**config.mk**
```make
export PLATFORM = asap7
export DESIGN_NAME = block_dispatch_flat
export DESIGN_NICKNAME = d
export VERILOG_FILES = /design/src/rtl/block_dispatch_pkg.sv /design/src/rtl/block_dispatch_if.sv /design/src/rtl/block_dispatch_slot_alloc.sv /design/src/rtl/block_dispatch.sv /design/src/flat_wrapper.sv
export SDC_FILE = /design/constraint.sdc
export NUM_CORES = 1
export LEC_CHECK = 0
export BUFFER_PORTS_ARGS = -buffer_cell BUFx2_ASAP7_75t_R
export CAP_MARGIN = 20
export CORE_UTILIZATION = 38
export CORNER = TC
export DETAILED_ROUTE_END_ITERATION = 10
export PLACE_DENSITY_LB_ADDON = 0.3
export SLEW_MARGIN = 5
export SYNTH_ARGS = -nofsm -noshare
export SYNTH_HDL_FRONTEND = slang
export SYNTH_HIERARCHICAL = 1
export SYNTH_MINIMUM_KEEP_SIZE = 0
export SYNTH_SLANG_ARGS = --single-unit
export TNS_END_PERCENT = 10
```
**constraint.sdc**
```tcl
# times in ps, capacitances in fF
create_clock -name clk -period 1040 [get_ports clk]
set_input_delay 208 -clock clk [delete_from_list [all_inputs] [get_ports clk]]
set_output_delay 208 -clock clk [all_outputs]
set_load 2 [all_outputs]
```
**src/rtl/block_dispatch_pkg.sv**
```systemverilog
// Shared widths, FSM state encoding and bus payload types for the MP kernel-launch dispatcher.
package block_dispatch_pkg;

   localparam int unsigned NUM_BLOCKS    = 4;
   localparam int unsigned BLOCKID_DEPTH = $clog2(NUM_BLOCKS);
   localparam int unsigned NUM_WARPS     = 16;
   localparam int unsigned WARPID_DEPTH  = $clog2(NUM_WARPS);
   localparam int unsigned BLOCK_DIM     = 32;
   localparam int unsigned GRID_DIM      = 32;
   localparam int unsigned R_DATA_WIDTH  = 32;
   localparam int unsigned NUM_PARAMS    = 8;
   localparam int unsigned PARAM_DEPTH   = $clog2(NUM_PARAMS);
   localparam int unsigned NPARAM_W      = PARAM_DEPTH + 1;
   localparam int unsigned FREE_W        = WARPID_DEPTH + 1;

   typedef enum logic [2:0] {
      IDLE  = 3'd0,
      LOAD  = 3'd1,
      WAIT  = 3'd2,
      INIT  = 3'd3,
      DRAIN = 3'd4,
      DONE  = 3'd5
   } dispatch_state_t;

   // Kernel descriptor captured on the launch handshake
   typedef struct packed {
      logic [GRID_DIM-1:0]     gdim;
      logic [BLOCK_DIM-1:0]    bdim;
      logic [GRID_DIM-1:0]     nblk;
      logic [WARPID_DEPTH-1:0] nwarp;
      logic [NPARAM_W-1:0]     nparam;
   } launch_desc_t;

   // Per-slot init bus toward the block trackers
   typedef struct packed {
      logic [NUM_BLOCKS-1:0]    bi;
      logic [BLOCKID_DEPTH-1:0] bid;
      logic [WARPID_DEPTH-1:0]  num_warp;
      logic [BLOCK_DIM-1:0]     bdim;
      logic [GRID_DIM-1:0]      gdim;
      logic [GRID_DIM-1:0]      bidx;
      logic [PARAM_DEPTH-1:0]   pwa;
      logic [R_DATA_WIDTH-1:0]  param;
      logic                     pwe;
   } init_bus_t;

endpackage

```
**src/rtl/block_dispatch_if.sv**
```systemverilog
// Launch, parameter, retire and block-init signals between the launch source and block_dispatch.
interface block_dispatch_if;
   import block_dispatch_pkg::*;

   logic                     launch_valid;
   logic                     launch_ready;
   logic [GRID_DIM-1:0]      l_gdim;
   logic [BLOCK_DIM-1:0]     l_bdim;
   logic [GRID_DIM-1:0]      l_nblk;
   logic [WARPID_DEPTH-1:0]  l_nwarp;
   logic [NPARAM_W-1:0]      l_nparam;
   logic                     p_valid;
   logic                     p_ready;
   logic [R_DATA_WIDTH-1:0]  p_data;
   logic                     blk_done;
   logic [BLOCKID_DEPTH-1:0] blk_done_bid;
   logic [NUM_BLOCKS-1:0]    bi_o;
   logic [BLOCKID_DEPTH-1:0] bid_init_o;
   logic [WARPID_DEPTH-1:0]  num_warp_o;
   logic [BLOCK_DIM-1:0]     bdim_o;
   logic [GRID_DIM-1:0]      gdim_o;
   logic [GRID_DIM-1:0]      bidx_o;
   logic [PARAM_DEPTH-1:0]   pwa_o;
   logic [R_DATA_WIDTH-1:0]  param_o;
   logic                     pwe_o;
   logic                     busy_o;
   logic                     kdone_o;

   modport slave (
      input  launch_valid, l_gdim, l_bdim, l_nblk, l_nwarp, l_nparam,
      input  p_valid, p_data, blk_done, blk_done_bid,
      output launch_ready, p_ready,
      output bi_o, bid_init_o, num_warp_o, bdim_o, gdim_o, bidx_o,
      output pwa_o, param_o, pwe_o, busy_o, kdone_o
   );

   modport master (
      output launch_valid, l_gdim, l_bdim, l_nblk, l_nwarp, l_nparam,
      output p_valid, p_data, blk_done, blk_done_bid,
      input  launch_ready, p_ready,
      input  bi_o, bid_init_o, num_warp_o, bdim_o, gdim_o, bidx_o,
      input  pwa_o, param_o, pwe_o, busy_o, kdone_o
   );

endinterface

```
**src/rtl/block_dispatch_slot_alloc.sv**
```systemverilog
// Block-slot occupancy and free-warp budget: lowest-free-slot pick, allocation on dispatch,
// release on block retire.
module block_dispatch_slot_alloc
   import block_dispatch_pkg::*;
(
   input  logic                     clk,
   input  logic                     rst_n,
   input  logic                     alloc_i,
   input  logic [BLOCKID_DEPTH-1:0] alloc_slot_i,
   input  logic                     retire_i,
   input  logic [BLOCKID_DEPTH-1:0] retire_slot_i,
   input  logic                     init_active_i,
   input  logic [BLOCKID_DEPTH-1:0] init_slot_i,
   input  logic [WARPID_DEPTH-1:0]  nwarp_i,
   output logic                     any_free_c,
   output logic [BLOCKID_DEPTH-1:0] free_slot_c,
   output logic [NUM_BLOCKS-1:0]    slot_busy_o,
   output logic [FREE_W-1:0]        free_warps_o
);

   localparam int unsigned SUM_W = FREE_W + 1;

   logic [NUM_BLOCKS-1:0] slot_busy_q, slot_busy_d;
   logic [FREE_W-1:0]     free_warps_q, free_warps_d;
   logic                  retire_ok;
   logic [SUM_W-1:0]      warp_sum;

   // Lowest-index free slot
   always_comb begin
      any_free_c  = ~&slot_busy_q;
      free_slot_c = '0;
      for (int i = int'(NUM_BLOCKS) - 1; i >= 0; i--) begin
         if (!slot_busy_q[i]) free_slot_c = BLOCKID_DEPTH'(i);
      end
   end

   // A retire only counts for an occupied slot that is not mid-init
   always_comb begin
      retire_ok   = retire_i && slot_busy_q[retire_slot_i] &&
                    !(init_active_i && (retire_slot_i == init_slot_i));
      slot_busy_d = slot_busy_q;
      if (retire_ok) slot_busy_d[retire_slot_i] = 1'b0;
      if (alloc_i)   slot_busy_d[alloc_slot_i]  = 1'b1;

      warp_sum = SUM_W'(free_warps_q)
               + (retire_ok ? SUM_W'(nwarp_i) : SUM_W'(0))
               - (alloc_i   ? SUM_W'(nwarp_i) : SUM_W'(0));
      free_warps_d = (warp_sum > SUM_W'(NUM_WARPS)) ? FREE_W'(NUM_WARPS) : FREE_W'(warp_sum);
   end

   always_ff @(posedge clk or negedge rst_n) begin
      if (!rst_n) begin
         slot_busy_q  <= '0;
         free_warps_q <= FREE_W'(NUM_WARPS);
      end else begin
         slot_busy_q  <= slot_busy_d;
         free_warps_q <= free_warps_d;
      end
   end

   assign slot_busy_o  = slot_busy_q;
   assign free_warps_o = free_warps_q;

endmodule

```
**src/rtl/block_dispatch.sv**
```systemverilog
// Kernel-launch front end for one MP: takes a launch descriptor and parameter words, then walks
// the grid into free block slots. Optional BLOCK_DISPATCH_PERF_EN adds dispatch/stall counters.
module block_dispatch
   import block_dispatch_pkg::*;
(
   input  logic            clk,
   input  logic            rst_n,
   block_dispatch_if.slave bus
`ifdef BLOCK_DISPATCH_PERF_EN
   ,
   output logic [31:0]     perf_blk_o,
   output logic [31:0]     perf_stall_o
`endif
);

   dispatch_state_t          state_q, state_d;
   launch_desc_t             desc_q, desc_d;
   init_bus_t                init_q, init_d;
   logic [GRID_DIM-1:0]      bidx_q, bidx_d;
   logic [PARAM_DEPTH-1:0]   k_q, k_d, last_k;
   logic [BLOCKID_DEPTH-1:0] slot_q, slot_d;
   logic                     launch_ready_q, launch_ready_d;
   logic                     p_ready_q, p_ready_d;
   logic                     busy_q, busy_d;
   logic                     kdone_q, kdone_d;
   logic                     launch_xfer, load_xfer, dispatch_ok, alloc, buf_we, init_active;
   logic [NPARAM_W-1:0]      nparam_in;
   logic [R_DATA_WIDTH-1:0]  param_buf [NUM_PARAMS];
   logic                     any_free_c;
   logic [BLOCKID_DEPTH-1:0] free_slot_c;
   logic [NUM_BLOCKS-1:0]    slot_busy;
   logic [FREE_W-1:0]        free_warps;

   assign init_active = (state_q == INIT);

   block_dispatch_slot_alloc u_slot_alloc (
      .clk          (clk),
      .rst_n        (rst_n),
      .alloc_i      (alloc),
      .alloc_slot_i (slot_q),
      .retire_i     (bus.blk_done),
      .retire_slot_i(bus.blk_done_bid),
      .init_active_i(init_active),
      .init_slot_i  (slot_q),
      .nwarp_i      (desc_q.nwarp),
      .any_free_c   (any_free_c),
      .free_slot_c  (free_slot_c),
      .slot_busy_o  (slot_busy),
      .free_warps_o (free_warps)
   );

   // Next state plus next values of every registered output
   always_comb begin
      state_d     = state_q;
      desc_d      = desc_q;
      bidx_d      = bidx_q;
      k_d         = k_q;
      slot_d      = slot_q;
      alloc       = 1'b0;
      buf_we      = 1'b0;
      launch_xfer = launch_ready_q && bus.launch_valid;
      load_xfer   = p_ready_q && bus.p_valid;
      dispatch_ok = any_free_c && (free_warps >= FREE_W'(desc_q.nwarp));
      last_k      = (desc_q.nparam == '0) ? '0 : PARAM_DEPTH'(desc_q.nparam - NPARAM_W'(1));
      nparam_in   = (bus.l_nparam > NPARAM_W'(NUM_PARAMS)) ? NPARAM_W'(NUM_PARAMS) : bus.l_nparam;

      case (state_q)
         IDLE: begin
            if (launch_xfer) begin
               desc_d.gdim   = bus.l_gdim;
               desc_d.bdim   = bus.l_bdim;
               desc_d.nblk   = bus.l_nblk;
               desc_d.nwarp  = (bus.l_nwarp == '0) ? WARPID_DEPTH'(1) : bus.l_nwarp;
               desc_d.nparam = nparam_in;
               bidx_d        = '0;
               k_d           = '0;
               if (nparam_in != '0)      state_d = LOAD;
               else if (bus.l_nblk != '0) state_d = WAIT;
               else                       state_d = DONE;
            end
         end
         LOAD: begin
            if (load_xfer) begin
               buf_we = 1'b1;
               if (k_q == last_k) begin
                  k_d     = '0;
                  state_d = (desc_q.nblk != '0) ? WAIT : DONE;
               end else begin
                  k_d = k_q + PARAM_DEPTH'(1);
               end
            end
         end
         WAIT: begin
            if (dispatch_ok) begin
               slot_d  = free_slot_c;
               k_d     = '0;
               state_d = INIT;
            end
         end
         INIT: begin
            alloc = (k_q == '0);
            if (k_q == last_k) begin
               k_d     = '0;
               bidx_d  = bidx_q + GRID_DIM'(1);
               state_d = (bidx_d < desc_q.nblk) ? WAIT : DRAIN;
            end else begin
               k_d = k_q + PARAM_DEPTH'(1);
            end
         end
         DRAIN:   if (slot_busy == '0) state_d = DONE;
         DONE:    state_d = IDLE;
         default: state_d = IDLE;
      endcase

      launch_ready_d = (state_d == IDLE);
      p_ready_d      = (state_d == LOAD);
      busy_d         = (state_d != IDLE);
      kdone_d        = (state_d == DONE);
      init_d         = '0;
      if (state_d == INIT) begin
         init_d.bi       = NUM_BLOCKS'(1) << slot_d;
         init_d.bid      = slot_d;
         init_d.num_warp = desc_d.nwarp;
         init_d.bdim     = desc_d.bdim;
         init_d.gdim     = desc_d.gdim;
         init_d.bidx     = bidx_d;
         if (desc_d.nparam != '0) begin
            init_d.pwe   = 1'b1;
            init_d.pwa   = k_d;
            init_d.param = param_buf[k_d];
         end
      end
   end

   always_ff @(posedge clk or negedge rst_n) begin
      if (!rst_n) begin
         state_q        <= IDLE;
         desc_q         <= '0;
         init_q         <= '0;
         bidx_q         <= '0;
         k_q            <= '0;
         slot_q         <= '0;
         launch_ready_q <= 1'b1;
         p_ready_q      <= 1'b0;
         busy_q         <= 1'b0;
         kdone_q        <= 1'b0;
      end else begin
         state_q        <= state_d;
         desc_q         <= desc_d;
         init_q         <= init_d;
         bidx_q         <= bidx_d;
         k_q            <= k_d;
         slot_q         <= slot_d;
         launch_ready_q <= launch_ready_d;
         p_ready_q      <= p_ready_d;
         busy_q         <= busy_d;
         kdone_q        <= kdone_d;
      end
   end

   // Parameter buffer holds data only; contents are meaningless until loaded
   always_ff @(posedge clk) begin
      if (buf_we) param_buf[k_q] <= bus.p_data;
   end

`ifdef BLOCK_DISPATCH_PERF_EN
   logic [31:0] perf_blk_q, perf_stall_q;

   always_ff @(posedge clk or negedge rst_n) begin
      if (!rst_n) begin
         perf_blk_q   <= '0;
         perf_stall_q <= '0;
      end else if (launch_xfer) begin
         perf_blk_q   <= '0;
         perf_stall_q <= '0;
      end else if (state_q == WAIT) begin
         if (dispatch_ok && (perf_blk_q != '1))    perf_blk_q   <= perf_blk_q + 32'd1;
         if (!dispatch_ok && (perf_stall_q != '1)) perf_stall_q <= perf_stall_q + 32'd1;
      end
   end

   assign perf_blk_o   = perf_blk_q;
   assign perf_stall_o = perf_stall_q;
`endif

   assign bus.launch_ready = launch_ready_q;
   assign bus.p_ready      = p_ready_q;
   assign bus.busy_o       = busy_q;
   assign bus.kdone_o      = kdone_q;
   assign bus.bi_o         = init_q.bi;
   assign bus.bid_init_o   = init_q.bid;
   assign bus.num_warp_o   = init_q.num_warp;
   assign bus.bdim_o       = init_q.bdim;
   assign bus.gdim_o       = init_q.gdim;
   assign bus.bidx_o       = init_q.bidx;
   assign bus.pwa_o        = init_q.pwa;
   assign bus.param_o      = init_q.param;
   assign bus.pwe_o        = init_q.pwe;

endmodule

```
**src/flat_wrapper.sv**
```systemverilog
// flat-port wrapper written by rule: the top's interface ports become plain ports
module block_dispatch_flat import block_dispatch_pkg::*;
  (clk, rst_n, bus_launch_valid, bus_l_gdim, bus_l_bdim, bus_l_nblk, bus_l_nwarp, bus_l_nparam, bus_p_valid, bus_p_data, bus_blk_done, bus_blk_done_bid, bus_launch_ready, bus_p_ready, bus_bi_o, bus_bid_init_o, bus_num_warp_o, bus_bdim_o, bus_gdim_o, bus_bidx_o, bus_pwa_o, bus_param_o, bus_pwe_o, bus_busy_o, bus_kdone_o);
  block_dispatch_if bus_i ();
  input  logic clk;
  input  logic rst_n;
  input wire logic [$bits(bus_i.launch_valid)-1:0] bus_launch_valid;
  input wire logic [$bits(bus_i.l_gdim)-1:0] bus_l_gdim;
  input wire logic [$bits(bus_i.l_bdim)-1:0] bus_l_bdim;
  input wire logic [$bits(bus_i.l_nblk)-1:0] bus_l_nblk;
  input wire logic [$bits(bus_i.l_nwarp)-1:0] bus_l_nwarp;
  input wire logic [$bits(bus_i.l_nparam)-1:0] bus_l_nparam;
  input wire logic [$bits(bus_i.p_valid)-1:0] bus_p_valid;
  input wire logic [$bits(bus_i.p_data)-1:0] bus_p_data;
  input wire logic [$bits(bus_i.blk_done)-1:0] bus_blk_done;
  input wire logic [$bits(bus_i.blk_done_bid)-1:0] bus_blk_done_bid;
  output wire logic [$bits(bus_i.launch_ready)-1:0] bus_launch_ready;
  output wire logic [$bits(bus_i.p_ready)-1:0] bus_p_ready;
  output wire logic [$bits(bus_i.bi_o)-1:0] bus_bi_o;
  output wire logic [$bits(bus_i.bid_init_o)-1:0] bus_bid_init_o;
  output wire logic [$bits(bus_i.num_warp_o)-1:0] bus_num_warp_o;
  output wire logic [$bits(bus_i.bdim_o)-1:0] bus_bdim_o;
  output wire logic [$bits(bus_i.gdim_o)-1:0] bus_gdim_o;
  output wire logic [$bits(bus_i.bidx_o)-1:0] bus_bidx_o;
  output wire logic [$bits(bus_i.pwa_o)-1:0] bus_pwa_o;
  output wire logic [$bits(bus_i.param_o)-1:0] bus_param_o;
  output wire logic [$bits(bus_i.pwe_o)-1:0] bus_pwe_o;
  output wire logic [$bits(bus_i.busy_o)-1:0] bus_busy_o;
  output wire logic [$bits(bus_i.kdone_o)-1:0] bus_kdone_o;
  assign bus_i.launch_valid = bus_launch_valid;
  assign bus_i.l_gdim = bus_l_gdim;
  assign bus_i.l_bdim = bus_l_bdim;
  assign bus_i.l_nblk = bus_l_nblk;
  assign bus_i.l_nwarp = bus_l_nwarp;
  assign bus_i.l_nparam = bus_l_nparam;
  assign bus_i.p_valid = bus_p_valid;
  assign bus_i.p_data = bus_p_data;
  assign bus_i.blk_done = bus_blk_done;
  assign bus_i.blk_done_bid = bus_blk_done_bid;
  assign bus_launch_ready = bus_i.launch_ready;
  assign bus_p_ready = bus_i.p_ready;
  assign bus_bi_o = bus_i.bi_o;
  assign bus_bid_init_o = bus_i.bid_init_o;
  assign bus_num_warp_o = bus_i.num_warp_o;
  assign bus_bdim_o = bus_i.bdim_o;
  assign bus_gdim_o = bus_i.gdim_o;
  assign bus_bidx_o = bus_i.bidx_o;
  assign bus_pwa_o = bus_i.pwa_o;
  assign bus_param_o = bus_i.param_o;
  assign bus_pwe_o = bus_i.pwe_o;
  assign bus_busy_o = bus_i.busy_o;
  assign bus_kdone_o = bus_i.kdone_o;
  block_dispatch u_core (.clk(clk), .rst_n(rst_n), .bus(bus_i));
endmodule
```
**asap7_excerpts/config.mk**
```make
# Some lines of asap7/config.mk
# A value set with ?= is a default, which the design's own settings replace.
export DONT_USE_CELLS          = *x1p*_ASAP7* *xp*_ASAP7*
export DONT_USE_CELLS          += SDF* ICG*
export MIN_ROUTING_LAYER       ?= M2
export MIN_CLK_ROUTING_LAYER   ?= M4
export MAX_ROUTING_LAYER       ?= M7
```
**asap7_excerpts/tech.lef**
```lef
# Some lines of asap7/lef/asap7_tech_1x_201209.lef
LAYER M1
  TYPE ROUTING ;
  DIRECTION VERTICAL ;
  PITCH 0.036 ;
  WIDTH 0.018 ;
END M1
LAYER M2
  TYPE ROUTING ;
  DIRECTION HORIZONTAL ;
  WIDTH 0.018 ;
  PITCH 0.045 0.036 ;
END M2
LAYER M3
  TYPE ROUTING ;
  DIRECTION VERTICAL ;
  PITCH 0.036 ;
  WIDTH 0.018 ;
END M3
LAYER M4
  TYPE ROUTING ;
  DIRECTION HORIZONTAL ;
  PITCH 0.048 ;
  WIDTH 0.024 ;
END M4
LAYER M5
  TYPE ROUTING ;
  DIRECTION VERTICAL ;
  PITCH 0.048 ;
  WIDTH 0.024 ;
END M5
LAYER M6
  TYPE ROUTING ;
  DIRECTION HORIZONTAL ;
  PITCH 0.064 ;
  WIDTH 0.032 ;
END M6
LAYER M7
  TYPE ROUTING ;
  DIRECTION VERTICAL ;
  PITCH 0.064 ;
  WIDTH 0.032 ;
  TYPE ROUTING ;
  DIRECTION VERTICAL ;
END M7
# Some lines of asap7/lef/asap7sc7p5t_28_R_1x_220121a.lef
SITE asap7sc7p5t
  CLASS CORE ;
  SIZE 0.054 BY 0.270 ;
END asap7sc7p5t
```
**asap7_excerpts/setRC.tcl**
```tcl
# Some lines of asap7/setRC.tcl
# Resistance in kohm and capacitance in fF, per um of wire. Final timing uses extracted values instead.
set_layer_rc -layer M2 -resistance 4.62311E-02 -capacitance 1.84542E-01
set_layer_rc -layer M3 -resistance 3.63251E-02 -capacitance 1.53955E-01
set_layer_rc -layer M4 -resistance 2.03083E-02 -capacitance 1.89434E-01
set_layer_rc -layer M5 -resistance 1.93005E-02 -capacitance 1.71593E-01
set_layer_rc -layer M6 -resistance 1.18619E-02 -capacitance 1.76146E-01
set_layer_rc -layer M7 -resistance 1.25311E-02 -capacitance 1.47030E-01
set_wire_rc -signal -resistance 3.23151E-02 -capacitance 1.73323E-01
set_wire_rc -clock -resistance 5.13971E-02 -capacitance 1.44549E-01
```
**asap7_excerpts/cells.lib**
```liberty
/* An excerpt, not the whole library; the values are those that the flow read. Cells: for some kinds
   of gate, the type with the most total area after synthesis of the first run. Some cells of the
   worst setup path after synthesis of the first run are included. Delay tables are given for some
   arcs of that path, cut to the rows and columns near its slews and loads. Of an arc's conditions,
   only those that set its delay on the path are kept. Units and nominal conditions, the same in
   each file, are given once. Other cells, attributes and tables are omitted. */
/* asap7/lib/NLDM/asap7sc7p5t_AO_RVT_TT_nldm_211120.lib.gz */
library (asap7sc7p5t_AO_RVT_TT_nldm_211120) {
  delay_model : table_lookup;
  capacitive_load_unit (1,ff);
  leakage_power_unit : "1pW";
  time_unit : "1ps";
  voltage_unit : "1V";
  input_threshold_pct_fall : 50;
  input_threshold_pct_rise : 50;
  nom_temperature : 25;
  nom_voltage : 0.7;
  output_threshold_pct_fall : 50;
  output_threshold_pct_rise : 50;
  slew_lower_threshold_pct_fall : 10;
  slew_lower_threshold_pct_rise : 10;
  slew_upper_threshold_pct_fall : 90;
  slew_upper_threshold_pct_rise : 90;
  operating_conditions (PVT_0P7V_25C) {
    process : 1;
    temperature : 25;
    voltage : 0.7;
  }
  cell (AO21x1_ASAP7_75t_R) {
    area : 0.08748;
    leakage_power () {
      value : 121.333;
    }
    pin (Y) {
      direction : output;
      function : "(A1 * A2) + (B)";
    }
    pin (A1) {
      direction : input;
      capacitance : 0.556025;
      rise_capacitance : 0.556025;
      fall_capacitance : 0.547479;
    }
    pin (A2) {
      direction : input;
      capacitance : 0.57002;
      rise_capacitance : 0.57002;
      fall_capacitance : 0.56961;
    }
    pin (B) {
      direction : input;
      capacitance : 0.570737;
      rise_capacitance : 0.56451;
      fall_capacitance : 0.570737;
    }
  }
}
/* asap7/lib/NLDM/asap7sc7p5t_OA_RVT_TT_nldm_211120.lib.gz */
library (asap7sc7p5t_OA_RVT_TT_nldm_211120) {
  lu_table_template (delay_template_7x7_x1) {
    variable_1 : input_net_transition;
    variable_2 : total_output_net_capacitance;
  }
  cell (OA21x2_ASAP7_75t_R) {
    area : 0.10206;
    pin (Y) {
      direction : output;
      function : "(A1 * B) + (A2 * B)";
      timing () {
        related_pin : "B";
        timing_sense : positive_unate;
        timing_type : combinational;
        when : "(A1 * !A2)";
        cell_rise (delay_template_7x7_x1) {
          index_1 ("10, 20");
          index_2 ("1.44, 2.88, 5.76");
          values ( \
            "22.9436, 26.6196, 33.0126", \
            "25.2324, 28.9025, 35.2839" \
          );
        }
      }
    }
    pin (A1) {
      direction : input;
      capacitance : 0.554684;
      rise_capacitance : 0.547145;
      fall_capacitance : 0.554684;
    }
    pin (A2) {
      direction : input;
      capacitance : 0.584891;
      rise_capacitance : 0.583924;
      fall_capacitance : 0.584891;
    }
    pin (B) {
      direction : input;
      capacitance : 0.572654;
      rise_capacitance : 0.572654;
      fall_capacitance : 0.565111;
    }
  }
}
/* asap7/lib/NLDM/asap7sc7p5t_SEQ_RVT_TT_nldm_220123.lib */
library (asap7sc7p5t_SEQ_RVT_TT_nldm_220123) {
  cell (DFFASRHQNx1_ASAP7_75t_R) {
    area : 0.37908;
    leakage_power () {
      value : 288.555;
    }
    pin (QN) {
      direction : output;
      function : "IQN";
    }
    pin (CLK) {
      direction : input;
      capacitance : 0.462899;
      rise_capacitance : 0.462899;
      fall_capacitance : 0.461096;
    }
    pin (D) {
      direction : input;
      capacitance : 0.561679;
      rise_capacitance : 0.561679;
      fall_capacitance : 0.558755;
    }
    pin (RESETN) {
      direction : input;
      capacitance : 0.73979;
      rise_capacitance : 0.73979;
      fall_capacitance : 0.737324;
    }
    pin (SETN) {
      direction : input;
      capacitance : 1.07945;
      rise_capacitance : 1.07724;
      fall_capacitance : 1.07945;
    }
    ff (IQN,IQNN) {
      clear : "!SETN";
      clocked_on : "CLK";
      next_state : "!D";
      preset : "!RESETN";
    }
  }
}
/* asap7/lib/NLDM/asap7sc7p5t_SIMPLE_RVT_TT_nldm_211120.lib.gz */
library (asap7sc7p5t_SIMPLE_RVT_TT_nldm_211120) {
  lu_table_template (delay_template_7x7_x1) {
    variable_1 : input_net_transition;
    variable_2 : total_output_net_capacitance;
  }
  cell (AND2x2_ASAP7_75t_R) {
    area : 0.08748;
    pin (Y) {
      direction : output;
      function : "(A * B)";
      timing () {
        related_pin : "B";
        timing_sense : positive_unate;
        timing_type : combinational;
        cell_fall (delay_template_7x7_x1) {
          index_1 ("10, 20, 40");
          index_2 ("1.44, 2.88, 5.76");
          values ( \
            "20.6979, 23.8095, 29.1045", \
            "24.3725, 27.4639, 32.7735", \
            "30.8326, 34.0313, 39.3245" \
          );
        }
      }
    }
    pin (A) {
      direction : input;
      capacitance : 0.483326;
      rise_capacitance : 0.483326;
      fall_capacitance : 0.470103;
    }
    pin (B) {
      direction : input;
      capacitance : 0.526322;
      rise_capacitance : 0.526025;
      fall_capacitance : 0.526322;
    }
  }
  cell (MAJx2_ASAP7_75t_R) {
    area : 0.13122;
    pin (Y) {
      direction : output;
      function : "(A * B) + (A * C) + (B * C)";
      timing () {
        related_pin : "C";
        timing_sense : positive_unate;
        timing_type : combinational;
        when : "(!A * B)";
        cell_fall (delay_template_7x7_x1) {
          index_1 ("10, 20");
          index_2 ("1.44, 2.88");
          values ( \
            "28.7274, 32.2831", \
            "31.6061, 35.1627" \
          );
        }
      }
    }
    pin (A) {
      direction : input;
      capacitance : 0.597618;
      rise_capacitance : 0.597254;
      fall_capacitance : 0.597618;
    }
    pin (B) {
      direction : input;
      capacitance : 1.12771;
      rise_capacitance : 1.11877;
      fall_capacitance : 1.12771;
    }
    pin (C) {
      direction : input;
      capacitance : 0.95901;
      rise_capacitance : 0.95901;
      fall_capacitance : 0.958178;
    }
  }
  cell (NOR2x1_ASAP7_75t_R) {
    area : 0.08748;
    leakage_power () {
      value : 82.0628;
    }
    pin (Y) {
      direction : output;
      function : "(!A * !B)";
    }
    pin (A) {
      direction : input;
      capacitance : 1.00136;
      rise_capacitance : 0.963743;
      fall_capacitance : 1.00136;
    }
    pin (B) {
      direction : input;
      capacitance : 1.01718;
      rise_capacitance : 1.01718;
      fall_capacitance : 1.01471;
    }
  }
  cell (XOR2x2_ASAP7_75t_R) {
    area : 0.16038;
    pin (Y) {
      direction : output;
      function : "(A * !B) + (!A * B)";
      timing () {
        related_pin : "A";
        timing_sense : negative_unate;
        timing_type : combinational;
        when : "B";
        cell_rise (delay_template_7x7_x1) {
          index_1 ("10, 20");
          index_2 ("1.44, 2.88, 5.76");
          values ( \
            "33.7981, 37.603, 44.1245", \
            "37.0541, 40.8184, 47.3287" \
          );
        }
      }
    }
    pin (A) {
      direction : input;
      capacitance : 0.920837;
      rise_capacitance : 0.839147;
      fall_capacitance : 0.920837;
    }
    pin (B) {
      direction : input;
      capacitance : 0.972031;
      rise_capacitance : 0.972031;
      fall_capacitance : 0.964337;
    }
  }
}
```
== Word-level counts from Yosys, hierarchy flattened ==
Memory sizes are Yosys's and may differ from the RTL's.
Index checks and enable logic that the tools add are counted.
Widths: inputs -> output; s select.
Storage, ports and cells
  flip-flop bits (word level): 299
  bits in writable memories: 256
  input bits: 143
  output and inout port bits: 146
  memories: 1
Memory list
  u_core.param_buf: words 8, bits a word 32, read ports 1, clocked after Yosys merged registers in 0, wr ports 1, RTL line block_dispatch.sv:28  | logic [R_DATA_WIDTH-1:0] param_buf [NUM_PARAMS];
Operators by class
  $add $sub $neg: 5
  magnitude comparators: 8
  equal/unequal tests: 9
  shift-type cells: 1
  muxes and demuxes: 48
  bitwise gates (word level): 3
  reductions and logical operators: 23
Operator list (count)
  $mux 104: 2
  $mux 142: 1
  $mux 32: 2
  $pmux 32 s2: 1
  $reduce_bool 32->1: 2
  $mux 3: 15
  $mux 36: 1
  $add 32x1->32 const B: 1
  $lt 32x32->1: 1
  $mux 4: 6
  $pmux 3 s5: 1
  $logic_not 4->1: 3
  $mux 2: 6
  $pmux 3 s4: 1
  $eq 3x2->1 const B: 3
  $logic_not 3->1: 3
  $logic_and 1x1->1: 8
  $mux 1: 8
  $reduce_bool 4->1: 2
  $add 5x4->6: 1
  $eq 3x1->1 const B: 2
  $eq 3x3->1 const B: 2
  $gt 6x5->1 const B: 1
  $lt 2x3->1 const B: 2
  19 further kinds: 22

== Depth between registers and ports, before layout ==
Gate-level depths: netlist of the first run.
  word-level depth: 9
  gate-level depth with buffers: 15
  depth with buffers taken out: 14

== By module ==
The synthesis of the first run kept the hierarchy.
By module, submodules not included
  block_dispatch: instances 1, cells each 2697, area an instance 369.720 sq um, seq. area each 184.583 sq um
  block_dispatch_slot_alloc: instances 1, cells each 122, area an instance 15.265 sq um, seq. area each 3.412 sq um

== Worst setup path before layout of the first run ==
Ideal clock, no wire load.
  kind: in2reg
  from: input bus_blk_done_bid[1]
  to: register u_core.u_slot_alloc.free_warps_q[0], in the netlist u_core/u_slot_alloc/free_warps_o[0]
  setup time: 22.2 ps
  arrival: 569.9 ps
  setup slack: 447.9 ps
  cell stages on the path: 12
  cell sequence: BUFx6f XOR2x2 OA31x2 OA21x2 XNOR2x2 AND2x2 XNOR2x2 FAx1 MAJx2 MAJx2 XOR2x2 AND4x2
On the way
  cells in the longest elaborated chain, start to end: 9
  elaborated cells on any way between the ends: 12
  classes of those cells: add/sub: 2; order compare: 1; eq/ne: 1; mux: 4; reduce/logical: 4
Ends and longest elaborated chain
  start: declaration: RTL line flat_wrapper.sv:16  | input wire logic [$bits(bus_i.blk_done_bid)-1:0] bus_blk_done_bid;
  $bmux 1 s2 or $eq 2x2->1 (tied branches): RTL line block_dispatch_slot_alloc.sv:39, block_dispatch_slot_alloc.sv:40
  $mux 1 (not written as such) or $logic_and 1x1->1 (tied branches): RTL line block_dispatch_slot_alloc.sv:39, block_dispatch_slot_alloc.sv:40
  $logic_and 1x1->1 or $logic_not 1->1 (tied branches): RTL line block_dispatch_slot_alloc.sv:39, block_dispatch_slot_alloc.sv:40
  $logic_and 1x1->1 *: RTL line block_dispatch_slot_alloc.sv:39  | retire_ok = retire_i && slot_busy_q[retire_slot_i] &&
  $mux 4 *: RTL line block_dispatch_slot_alloc.sv:46  | + (retire_ok ? SUM_W'(nwarp_i) : SUM_W'(0))
  $add 5x4->6 *: RTL line block_dispatch_slot_alloc.sv:46
  $sub 6x4->6 *: RTL line block_dispatch_slot_alloc.sv:47  | - (alloc_i ? SUM_W'(nwarp_i) : SUM_W'(0));
  $gt 6x5->1: RTL line block_dispatch_slot_alloc.sv:48  | free_warps_d = (warp_sum > SUM_W'(NUM_WARPS)) ? FREE_W'(NUM_WARPS) : FREE_W'(warp_sum);
  $mux 5 *: RTL line block_dispatch_slot_alloc.sv:48
  via u_core.u_slot_alloc.free_warps_d[0]: RTL line block_dispatch_slot_alloc.sv:24  | logic [FREE_W-1:0] free_warps_q, free_warps_d;
  end signal: assignment: RTL line block_dispatch_slot_alloc.sv:54  | free_warps_q <= FREE_W'(NUM_WARPS);
  end signal: assignment: RTL line block_dispatch_slot_alloc.sv:57  | free_warps_q <= free_warps_d;
  end: declaration: RTL line block_dispatch_slot_alloc.sv:24
Mark *: on every way through the listed nets, which the timed path passes. The rest lies on a longest branch. The select of a mux whose other input is x is not followed.
A chain may end at the register's enable or synchronous reset.

== Cells and area after synthesis of the first run, for the excerpt's cell types ==
Instances and area
  DFFASRHQNx1: count 299, total area 113.345 sq um
  AO21x1: count 314, total area 27.469 sq um
  NOR2x1: count 264, total area 23.095 sq um
  OA21x2: count 136, total area 13.880 sq um
  AND2x2: count 70, total area 6.124 sq um
  XOR2x2: count 14, total area 2.245 sq um
  MAJx2: count 5, total area 0.656 sq um
  types not in the excerpt (42): count 1717, total area 198.171 sq um
  total: count 2819, total area 384.985 sq um

== Slew, load and delay along the worst setup path after synthesis of the first run ==
Ideal clock, no wire load.
Launch
  kind: in2reg
  arrival at the input port: 208.0 ps
Arc by arc
  BUFx6f: arc A -> Y, edges fall -> fall, input slew 0.0 ps, load 5.56 fF, arc delay 16.1 ps, output arrival 224.1 ps
  XOR2x2: arc A -> Y, edges fall -> rise, input slew 11.0 ps, load 1.95 fF, arc delay 35.5 ps, output arrival 259.6 ps
  OA31x2: arc A2 -> Y, edges rise -> rise, input slew 15.1 ps, load 2.69 fF, arc delay 32.4 ps, output arrival 292.0 ps
  OA21x2: arc B -> Y, edges rise -> rise, input slew 19.0 ps, load 3.99 fF, arc delay 31.1 ps, output arrival 323.1 ps
  XNOR2x2: arc B -> Y, edges rise -> fall, input slew 23.0 ps, load 1.10 fF, arc delay 37.9 ps, output arrival 361.1 ps
  AND2x2: arc B -> Y, edges fall -> fall, input slew 11.0 ps, load 1.32 fF, arc delay 20.8 ps, output arrival 381.9 ps
  XNOR2x2: arc B -> Y, edges fall -> rise, input slew 9.7 ps, load 1.82 fF, arc delay 30.5 ps, output arrival 412.4 ps
  FAx1: arc A -> CON, edges rise -> fall, input slew 14.4 ps, load 1.57 fF, arc delay 22.3 ps, output arrival 434.7 ps
  MAJx2: arc A -> Y, edges fall -> fall, input slew 34.1 ps, load 0.96 fF, arc delay 33.6 ps, output arrival 468.3 ps
  MAJx2: arc C -> Y, edges fall -> fall, input slew 11.1 ps, load 0.96 fF, arc delay 27.9 ps, output arrival 496.2 ps
  XOR2x2: arc B -> Y, edges fall -> rise, input slew 10.7 ps, load 3.20 fF, arc delay 39.0 ps, output arrival 535.2 ps
  AND4x2: arc B -> Y, edges rise -> rise, input slew 20.1 ps, load 0.56 fF, arc delay 34.7 ps, output arrival 569.9 ps
At the end point
  arrival: 569.9 ps
  data required time: 1017.8 ps
  setup slack: 447.9 ps

==> results.json, run 1 <==
{
  "core.rowCount": 117,
  "htreeDepth": 2,
  "io_buffers": 288,
  "post-route-util_pct": 42.9,
  "root_buffer": "BUFx8",
  "cp-end-kind": "flip-flop",
  "drive_gt1_share_pct": 25.1,
  "dp_slack_ps": 285,
  "status": "completed",
  "n_antenna_cell": 0,
  "layout_min_cycle_time_ps": 716,
  "stdcell_area_um2": 430,
  "wl_per_cell_um": 2.36,
  "leakagePower_nw": 327,
  "async_reset_ff_share_pct": 53.9,
  "drtIter0Drc": 874,
  "overflow": 0,
  "tightest_slew_ps": 314,
  "finalSetupViolations": 0,
  "holdPathStages": 1,
  "io_pins": 289,
  "grt_pass1_wl_um": 12700,
  "viasPerCell": 7.21,
  "cts_tree": "built",
  "worstPathMaxFanout": 66,
  "cts_made_buffers": 34,
  "endpoint": "u_core/bus.param_o[21]$_DFF_PN0_",
  "crit_top_cell": "OR3x1",
  "max_cap_violations": 0,
  "period_share_pct": 68.9,
  "die_x_um": 33.8,
  "placed_area_um2": 415,
  "crit_type": "flip-flop to flip-flop",
  "track_usage_pct": 8.60,
  "initial_core_util_pct": 38.4,
  "synthDistinctLibCells": 49,
  "post_cts_resized": 0,
  "worstPathArrival_ps": 799,
  "r2r-start": "u_core/k_q[2]$_DFF_PN0_",
  "synth.top_cell.area_share_pct": 29.4,
  "startpoint": "u_core/k_q[2]$_DFF_PN0_",
  "drt_drc_violations_left": 0,
  "worst_path_max_delay_cell": "INVx2",
  "critPathMaxStageDelay_ps": 142,
  "ys_warn_count": 34,
  "clk_transition_reported_paths_ps": 16,
  "dr.pass1.iters": 4,
  "fillerInstances": 5034,
  "min-delay-start": "u_core/desc_q[4]$_DFF_PN0_",
  "r2r_cells": 10,
  "fin_hold_ws_ps": 65.0,
  "critPathLaunchType": "flip-flop",
  "routabilityCongestion": 0.553,
  "ant_nets": 0,
  "rsz0062_at_grt": "no",
  "critical_path_required_ps": 1123,
  "placed_cells": 3524,
  "finClkSkew_ps": 10.4,
  "p_total_mw": 2.73,
  "nets": 3412,
  "synth-seq-cells": 555,
  "postRouteWirelength_um": 8480,
  "ir_drop_mv": 4.63,
  "areaGrowthSynthToFinish_pct": 11.8,
  "tns_ps": 0,
  "cts_hold_buf": 0,
  "regToRegEndpoint": "u_core/bus.param_o[21]$_DFF_PN0_",
  "maxSlewViolCount": 0,
  "yosys_most_used_dff": "DFFASRHQNx1",
  "power.density_mw_per_mm2": 6340,
  "synth.cell_area_um2": 385,
  "post-dp-hpwl_um": 5420,
  "dr_total_vias": 25863,
  "cts_setup_buffers": 0,
  "finalHoldViolCount": 0,
  "grt_pass1_vias": 22894,
  "r2r_setup_slack_ps": 324,
  "grt_max_degree": 130,
  "clock_tree.buffer_depth": 3,
  "avgSynthCellArea_um2": 0.137,
  "synth.area.top_cells": "DFFASRHQNx1 (29%), DFFHQNx1 (19%), AO21x1 (7.1%)",
  "fin_cells": 3587,
  "ys_seq_area_share_pct": 48.8,
  "crit_chain": "INVx1 -> OR3x1 -> AO21x1 -> AO31x2 -> NAND3x1 -> AO21x2 -> INVx2 -> OA211x2 -> OR3x1 -> AND3x1",
  "syn_inst": 2819,
  "hold_class": "flip-flop to flip-flop",
  "die_area_mm2": 0.00114,
  "clk_latency_ps": 96,
  "die_h_um": 33.8,
  "setup_ws_ps": 324,
  "synth_top_cell_by_area": "DFFASRHQNx1",
  "cts.sinks": 555,
  "max_slew_margin_pct": 1.99,
  "core_mm2": 0.00100,
  "timing.fmax_ghz": 1.40
}
==> metal layers <==
metal	global-route usage [%]	wire length (um)
M2	21.1	3490
M3	16.5	3890
M4	2.19	740
M5	2.52	353
M6	0	0
M7	0	0
==> cell families after synthesis <==
family                     count (synthesis)  synth area share, %
other                                      2               0.0227
DFF                                      555                 48.8
AOI/OAI and AO/OA                        698                 18.8
buffers and inverters                    561                 8.00
adders and majority gates                  6                0.223
and+or+nand+nor                          956                 22.4
xor gates and xnor gates                  41                 1.72
==> cell type report <==
type | instances | area (um2) | area share [%]
Tie cell | 299 | 13.1 | 3.04
Tap cell | 293 | 8.54 | 1.99
Sequential cell | 555 | 188 | 43.7
Clock buffer | 51 | 13.1 | 3.05
Timing Repair Buffer | 311 | 23.8 | 5.53
Inverter | 366 | 16.1 | 3.74
Multi-Input combinational cell | 1701 | 166 | 38.6
Clock inverter | 11 | 1.56 | 0.363
==> cell usage in the layout (no fill, tap or decap), drive strengths merged, types with 3 or more instances in the layout <==
cell       synthesis  routed
AND2              70      70
AND3             148     148
AND4              23      23
AO21             316     316
AO211              4       4
AO22               7       7
AO221              5       5
AO32              21      21
AOI21              6       6
AOI211             3       3
AOI22              3       3
AOI221             3       3
BUF              195     362
DFFASRHQN        299     299
DFFHQN           256     256
INV              366     375
MAJ                5       5
NAND2            259     259
NAND3             10      10
NOR2             264     264
NOR3               8       8
OA21             136     136
OA211            150     150
OA22               5       5
OA31               4       4
OAI21             30      30
OR2               27      27
OR3              100     100
OR4               39      39
OR5                6       6
TIEHI              2     299
XNOR2             27      27
XOR2              14      14
==> worst max-delay path: cells and delay by family, from the launching register on <==
family / cells / cell delay, ps
flops: 1 / 100
compound gates: 4 / 276
simple gates: 4 / 117
buf+inv: 2 / 184
==> worst min path at each step <==
stage / endpoint / slack [ps]
after floorplan: u_core/desc_q[4]$_DFF_PN0_ / 62
after global placement: u_core/desc_q[4]$_DFF_PN0_ / 65
after detailed placement: u_core/desc_q[4]$_DFF_PN0_ / 65
after CTS: u_core/desc_q[4]$_DFF_PN0_ / 66
after global routing: u_core/desc_q[74]$_DFF_PN0_ / 68
final: u_core/desc_q[4]$_DFF_PN0_ / 65
==> flip-flops by register name, summed over array words and instances (netlist names), 4 cells and up <==
signal / count
u_core/param_buf: 256
u_core/bus.bi_o: 4
u_core/bus.gdim_o: 32
u_core/u_slot_alloc/free_warps_o: 5
u_core/bus.num_warp_o: 4
u_core/bidx_q: 32
u_core/bus.param_o: 32
u_core/u_slot_alloc/slot_busy_o: 4
u_core/bus.bidx_o: 32
u_core/bus.bdim_o: 32
u_core/desc_q: 104
==> synth_stat cells (2+ instances only) <==
library cell and n:
INVx2 3, AOI22x1 3, AND3x1 147, AO32x1 21
OA211x2 150, XNOR2x2 24, AOI211x1 3, BUFx6f 5
NAND2x1 259, OAI22x1 2, TIEHIx1 2, BUFx3 5
DFFASRHQNx1 299, AOI221x1 3, AO21x2 2, BUFx4f 2
XOR2x2 14, OR4x1 39, OAI21x1 30, OA22x2 5
AO31x2 2, OA31x2 4, OA21x2 136, AOI21x1 6
AND4x1 22, OR3x1 99, OR5x1 6, BUFx2 183
AND2x2 70, AND5x1 2, DFFHQNx1 256, INVx1 363
AO21x1 314, XNOR2x1 3, NOR2x1 264, NOR3x1 7
AO22x1 6, AO211x2 4, NAND3x1 10, AO221x1 5
MAJx2 5, OR2x2 27
==> report_power, final <==
group	internal (mW)	switching (mW)
clock network	0.268	0.235
registers	0.863	0.120
logic	0.610	0.632
total	1.74	0.987
No activity file was read; power rests on OpenSTA's default activity.
==> run 2: changes to the inputs <==
- clock period: 1040 -> 630 ps (I/O delays scaled with it)
==> run 2 against run 1 <==
Compared with the run above: final cell count is 0.42% higher; worst setup slack worse by 250 ps; total power is 63% higher; utilization is 0.054 points higher; global-route usage hardly changed; first-iteration DRC count is 33% lower; hold slack worse by 36 ps; sequential power is 65% higher; clock power is 50% higher; routed wire length is 0.15% lower; critical path depth stayed put; largest power group unchanged; sequential share of layout area is 0.055 points lower.
==> results.json, run 2 (same netlist as run 1, synthesis figures left out) <==
{
  "fillerInstances": 5036,
  "tns_ps": 0,
  "areaGrowthSynthToFinish_pct": 11.9,
  "max_slew_margin_pct": 19.9,
  "r2r-start": "u_core/k_q[2]$_DFF_PN0_",
  "track_usage_pct": 8.56,
  "initial_core_util_pct": 38.4,
  "reg_top3": "u_core/param_buf: 256 flops, u_core/desc_q: 104 flops",
  "cp-end-kind": "flip-flop",
  "drive_gt1_share_pct": 25.5,
  "route.m3.wl_um": 3920,
  "wirelength_m2_um": 3480,
  "clk_latency_ps": 109,
  "grt_pass1_vias": 22522,
  "placed_area_um2": 418,
  "finalSetupViolations": 0,
  "layout_min_cycle_time_ps": 553,
  "cts_made_buffers": 31,
  "cts_setup_buffers": 0,
  "rsz0062_at_grt": "no",
  "ir_drop_mv": 6.47,
  "root_buffer": "BUFx8",
  "cts_tree": "built",
  "critical_path_required_ps": 728,
  "period_share_pct": 87.8,
  "ant_nets": 0,
  "timing.fmax_ghz": 1.81,
  "viasPerCell": 7.14,
  "critPathMaxStageDelay_ps": 100,
  "io_buffers": 288,
  "worst_path_max_delay_cell": "DFFASRHQNx1",
  "drtIter0Drc": 583,
  "wl_per_cell_um": 2.35,
  "dr.pass1.iters": 4,
  "core.rowCount": 117,
  "stdcell_area_um2": 431,
  "clk_transition_reported_paths_ps": 18,
  "crit_chain": "INVx1 -> OR3x1 -> AO21x1 -> AO31x2 -> NAND3x1 -> NAND2x1 -> BUFx10 -> OA211x2 -> OR3x1 -> AND3x1",
  "r2r_cells": 10,
  "p_total_mw": 4.45,
  "r2r_setup_slack_ps": 77,
  "finClkSkew_ps": 14.7,
  "cts_hold_buf": 0,
  "tightest_slew_ps": 256,
  "post_cts_resized": 0,
  "core_mm2": 0.00100,
  "die_area_mm2": 0.00114,
  "dr_wl_m4_um": 722,
  "maxSlewViolCount": 0,
  "grt_pass1_wl_um": 12700,
  "die_h_um": 33.8,
  "dr_total_vias": 25716,
  "postRouteWirelength_um": 8460,
  "io_pins": 289,
  "drt_drc_violations_left": 0,
  "regToRegEndpoint": "u_core/bus.param_o[20]$_DFF_PN0_",
  "cts.sinks": 555,
  "status": "completed",
  "power.density_mw_per_mm2": 10300,
  "n_antenna_cell": 0,
  "hold_class": "input pin to async pin",
  "crit_top_cell": "OR3x1",
  "grt_max_degree": 122,
  "die_x_um": 33.8,
  "leakagePower_nw": 329,
  "critPathLaunchType": "flip-flop",
  "worstPathMaxFanout": 96,
  "nets": 3428,
  "final_common_cell": "INVx1",
  "clock_tree.buffer_depth": 3,
  "worstPathArrival_ps": 651,
  "routabilityCongestion": 0.561,
  "htreeDepth": 1,
  "top_register": "u_core/param_buf",
  "overflow": 0,
  "post-dp-hpwl_um": 5530,
  "crit_type": "flip-flop to flip-flop",
  "final_cell_mix": "INVx1 (361), AO21x1 (313), DFFASRHQNx1 (299), TIEHIx1 (299), BUFx2 (297)",
  "fin_hold_ws_ps": 29.5,
  "max_cap_violations": 0,
  "finalHoldViolCount": 0,
  "largest_reg_flops": 256
}
[run 2: cell count changes in the layout (fill, tap and decap cells not counted), moves of 2 or more]
cell     before  now
BUFx16f      32   28
BUFx2       290  297
BUFx3        17   26
BUFx6f        4   13
BUFx8        10    4
INVx4         3    1
[run 2: metal layers]
| layer | track usage [%] | part of all wire (%) | vias up |
|---|---|---|---|
| M1 | - | - | 9897 |
| M2 | 20.8 | 41 | 14421 |
| M3 | 16.7 | 46 | 1193 |
| M4 | 2.44 | 8.5 | 203 |
| M5 | 2.12 | 4.0 | 2 |
| M6 | 0 | 0 | 0 |
| M7 | 0 | 0 | - |
[run 2: final cells by class]
| type | count | area [um2] | share of cell area, % |
|---|---|---|---|
| clock inverter | 11 | 1.74 | 0.403 |
| multi-input combinational | 1701 | 166 | 38.6 |
| timing repair buffer | 330 | 26.1 | 6.06 |
| tap | 293 | 8.54 | 1.98 |
| clock buffer | 47 | 11.2 | 2.60 |
| inverter | 366 | 16.1 | 3.73 |
| sequential | 555 | 188 | 43.6 |
| tie | 299 | 13.1 | 3.04 |
[run 2: critical path: cells and delay by family, from the launching register on]
| kind | cells | cell delay, ps |
|---|---|---|
| compound gates | 3 | 142 |
| flops | 1 | 100 |
| simple gates | 5 | 147 |
| buf+inv | 2 | 81 |
[run 2: power by group]
group,total (mW),internal [mW],switching [mW]
combinational,2.07,1.02,1.06
clock,0.754,0.377,0.377
sequential,1.62,1.42,0.197
total,4.45,2.82,1.63
[run 2: metrics by stage]
stage          std cells  util (%)  setup WS [ps]
3_5_place_dp        3544      41.7           79.4
4_1_cts             3602      43.0           85.6
5_1_grt             3602      43.0           65.9
3_3_place_gp        3544      41.7           80.5
6_report            3602      43.0           77.0
2_1_floorplan       3116         -           98.8
[run 2: how the worst max path moves through the flow]
stage	cells past startpoint	slack, ps	end	start
after floorplan	14	99	u_core/u_slot_alloc/free_warps_o[0]$_DFF_PN0_	u_core/state_q[2]$_DFF_PN0_
after global placement	12	80	u_core/bus.bidx_o[19]$_DFF_PN0_	bus_l_nblk[5]
after detailed placement	13	79	u_core/bus.param_o[21]$_DFF_PN0_	bus_l_nblk[5]
after CTS	12	86	u_core/bus.kdone_o$_DFF_PN0_	u_core/bidx_q[2]$_DFF_PN0_
after global routing	12	66	u_core/bus.kdone_o$_DFF_PN0_	u_core/bidx_q[2]$_DFF_PN0_
final	10	77	u_core/bus.param_o[20]$_DFF_PN0_	u_core/k_q[2]$_DFF_PN0_
==> run 3: changes to the inputs <==
- MAX_ROUTING_LAYER: unset -> M5
==> run 3 against run 2 <==
Compared with the run above: utilization about the same; total power about the same; final cell count up 0.14%; sequential cell count unchanged; worst setup slack worse by 2.4 ps; clock-buffer cell count down 1; design area about the same; critical path type unchanged; critical endpoint is now u_core/bus.kdone_o$_DFF_PN0_.
==> results.json, run 3 (same netlist as run 1, synthesis figures left out) <==
{
  "worstPathMaxFanout": 12,
  "areaGrowthSynthToFinish_pct": 11.9,
  "placed_cells": 3549,
  "critPathBufInv": 1,
  "status": "completed",
  "postRouteWirelength_um": 8440,
  "regToRegEndpoint": "u_core/bus.kdone_o$_DFF_PN0_",
  "die_area_mm2": 0.00114,
  "dr_total_vias": 25598,
  "finalHoldViolCount": 0,
  "critPathMaxStageDelay_ps": 85,
  "clock_tree.buffer_depth": 3,
  "drt_drc_violations_left": 0,
  "tightest_slew_ps": 239,
  "stdcell_area_um2": 431,
  "die_h_um": 33.8,
  "maxSlewViolCount": 0,
  "route.m3.wl_um": 3920,
  "initial_core_util_pct": 38.4,
  "drive_gt1_share_pct": 25.6,
  "post_cts_resized": 0,
  "power.density_mw_per_mm2": 10300,
  "dr_wl_m4_um": 739,
  "final_common_cell": "INVx1",
  "wl_per_cell_um": 2.34,
  "critPathLaunchType": "flip-flop",
  "hold_class": "input pin to async pin",
  "timing.fmax_ghz": 1.80,
  "period_share_pct": 88.2,
  "finalSetupViolations": 0,
  "clk_transition_reported_paths_ps": 18,
  "r2r_cells": 11,
  "grt_pass1_vias": 22529,
  "worstPathArrival_ps": 644,
  "cts.sinks": 555,
  "clk_latency_ps": 108,
  "finClkSkew_ps": 12.5,
  "placed_area_um2": 418,
  "largest_reg_flops": 256,
  "r2r-start": "u_core/bidx_q[2]$_DFF_PN0_",
  "ant_nets": 0,
  "htreeDepth": 1,
  "layout_min_cycle_time_ps": 555,
  "root_buffer": "BUFx8",
  "tns_ps": 0,
  "top_register": "u_core/param_buf",
  "max_cap_violations": 0,
  "max_slew_margin_pct": 25.2,
  "grt_pass1_wl_um": 12700,
  "cts_tree": "built",
  "overflow": 0,
  "cts_setup_buffers": 0,
  "ir_drop_mv": 4.46,
  "cp-end-kind": "flip-flop",
  "leakagePower_nw": 329,
  "startpoint": "u_core/bidx_q[2]$_DFF_PN0_",
  "die_x_um": 33.8,
  "setup_ws_ps": 74.6,
  "reg_top3": "u_core/param_buf: 256 flops, u_core/desc_q: 104 flops",
  "viasPerCell": 7.10,
  "n_antenna_cell": 0,
  "rsz0062_at_grt": "no",
  "worst_path_max_delay_cell": "OR4x1",
  "crit_chain": "OR5x1 -> OR4x1 -> OR3x2 -> OR4x1 -> AO21x2 -> XNOR2x1 -> AND4x1 -> AND2x2 -> AOI221x1 -> INVx2 -> AND3x2",
  "io_buffers": 288,
  "core_mm2": 0.00100,
  "dr.pass1.iters": 4,
  "io_pins": 289,
  "p_total_mw": 4.45,
  "final_cell_mix": "INVx1 (362), AO21x1 (313), DFFASRHQNx1 (299), TIEHIx1 (299), BUFx2 (297)",
  "post-dp-hpwl_um": 5580,
  "drtIter0Drc": 596,
  "crit_type": "flip-flop to flip-flop",
  "cts_hold_buf": 0,
  "crit_top_cell": "OR4x1",
  "core.rowCount": 117,
  "routabilityCongestion": 0.614,
  "grt_max_degree": 84,
  "critical_path_required_ps": 718,
  "path_delay_family": "simple AND/OR/NAND/NOR gates",
  "wirelength_m2_um": 3470,
  "cts_made_buffers": 31,
  "r2r_setup_slack_ps": 75,
  "dp_slack_ps": 76.6,
  "nets": 3433,
  "fin_cells": 3607,
  "track_usage_pct": 11.1
}
run 3: cell count changes in the layout (fill, tap and decap cells not counted), sizes merged:
cell     previous run  this run
CKINVDC             3         1
BUF               377       381
INV               374       377
run 3: per-stage QoR:
stage          hold WS, ps  util [%]
2_1_floorplan         61.7         -
5_1_grt               25.2      42.9
6_report              29.8      42.9
3_3_place_gp          66.7      41.7
3_5_place_dp          66.2      41.7
4_1_cts               22.2      42.9
run 3: worst max path at each step:
| stage | to | cells after the start |
|---|---|---|
| after global placement | u_core/bus.bidx_o[17]$_DFF_PN0_ | 12 |
| after floorplan | u_core/u_slot_alloc/free_warps_o[0]$_DFF_PN0_ | 14 |
| after CTS | u_core/bus.kdone_o$_DFF_PN0_ | 11 |
| after global routing | u_core/bus.kdone_o$_DFF_PN0_ | 11 |
| after detailed placement | u_core/bus.param_o[21]$_DFF_PN0_ | 13 |
| final | u_core/bus.kdone_o$_DFF_PN0_ | 11 |
run 3: final cells by class:
cell class,instances,area [um2]
Tie cell,299,13.1
Tap cell,293,8.54
Clock inverter,12,1.34
Clock buffer,46,11.3
Timing Repair Buffer,335,26.2
Fill cell,5044,572
Sequential cell,555,188
Inverter,366,16.1
Multi-Input combinational cell,1701,166
run 3: power breakdown:
part / internal [mW] / switching [mW]
clock: 0.383 / 0.373
sequential: 1.42 / 0.198
combinational: 1.01 / 1.06
total: 2.82 / 1.63
run 3: metal layers:
metal | part of all wire (%) | global-route usage [%] | up-vias
M1 | - | - | 9910
M2 | 41 | 21.0 | 14262
M3 | 46 | 16.8 | 1226
M4 | 8.8 | 2.24 | 200
M5 | 3.6 | 1.95 | 0
M6 | 0 | - | 0
M7 | 0 | - | -
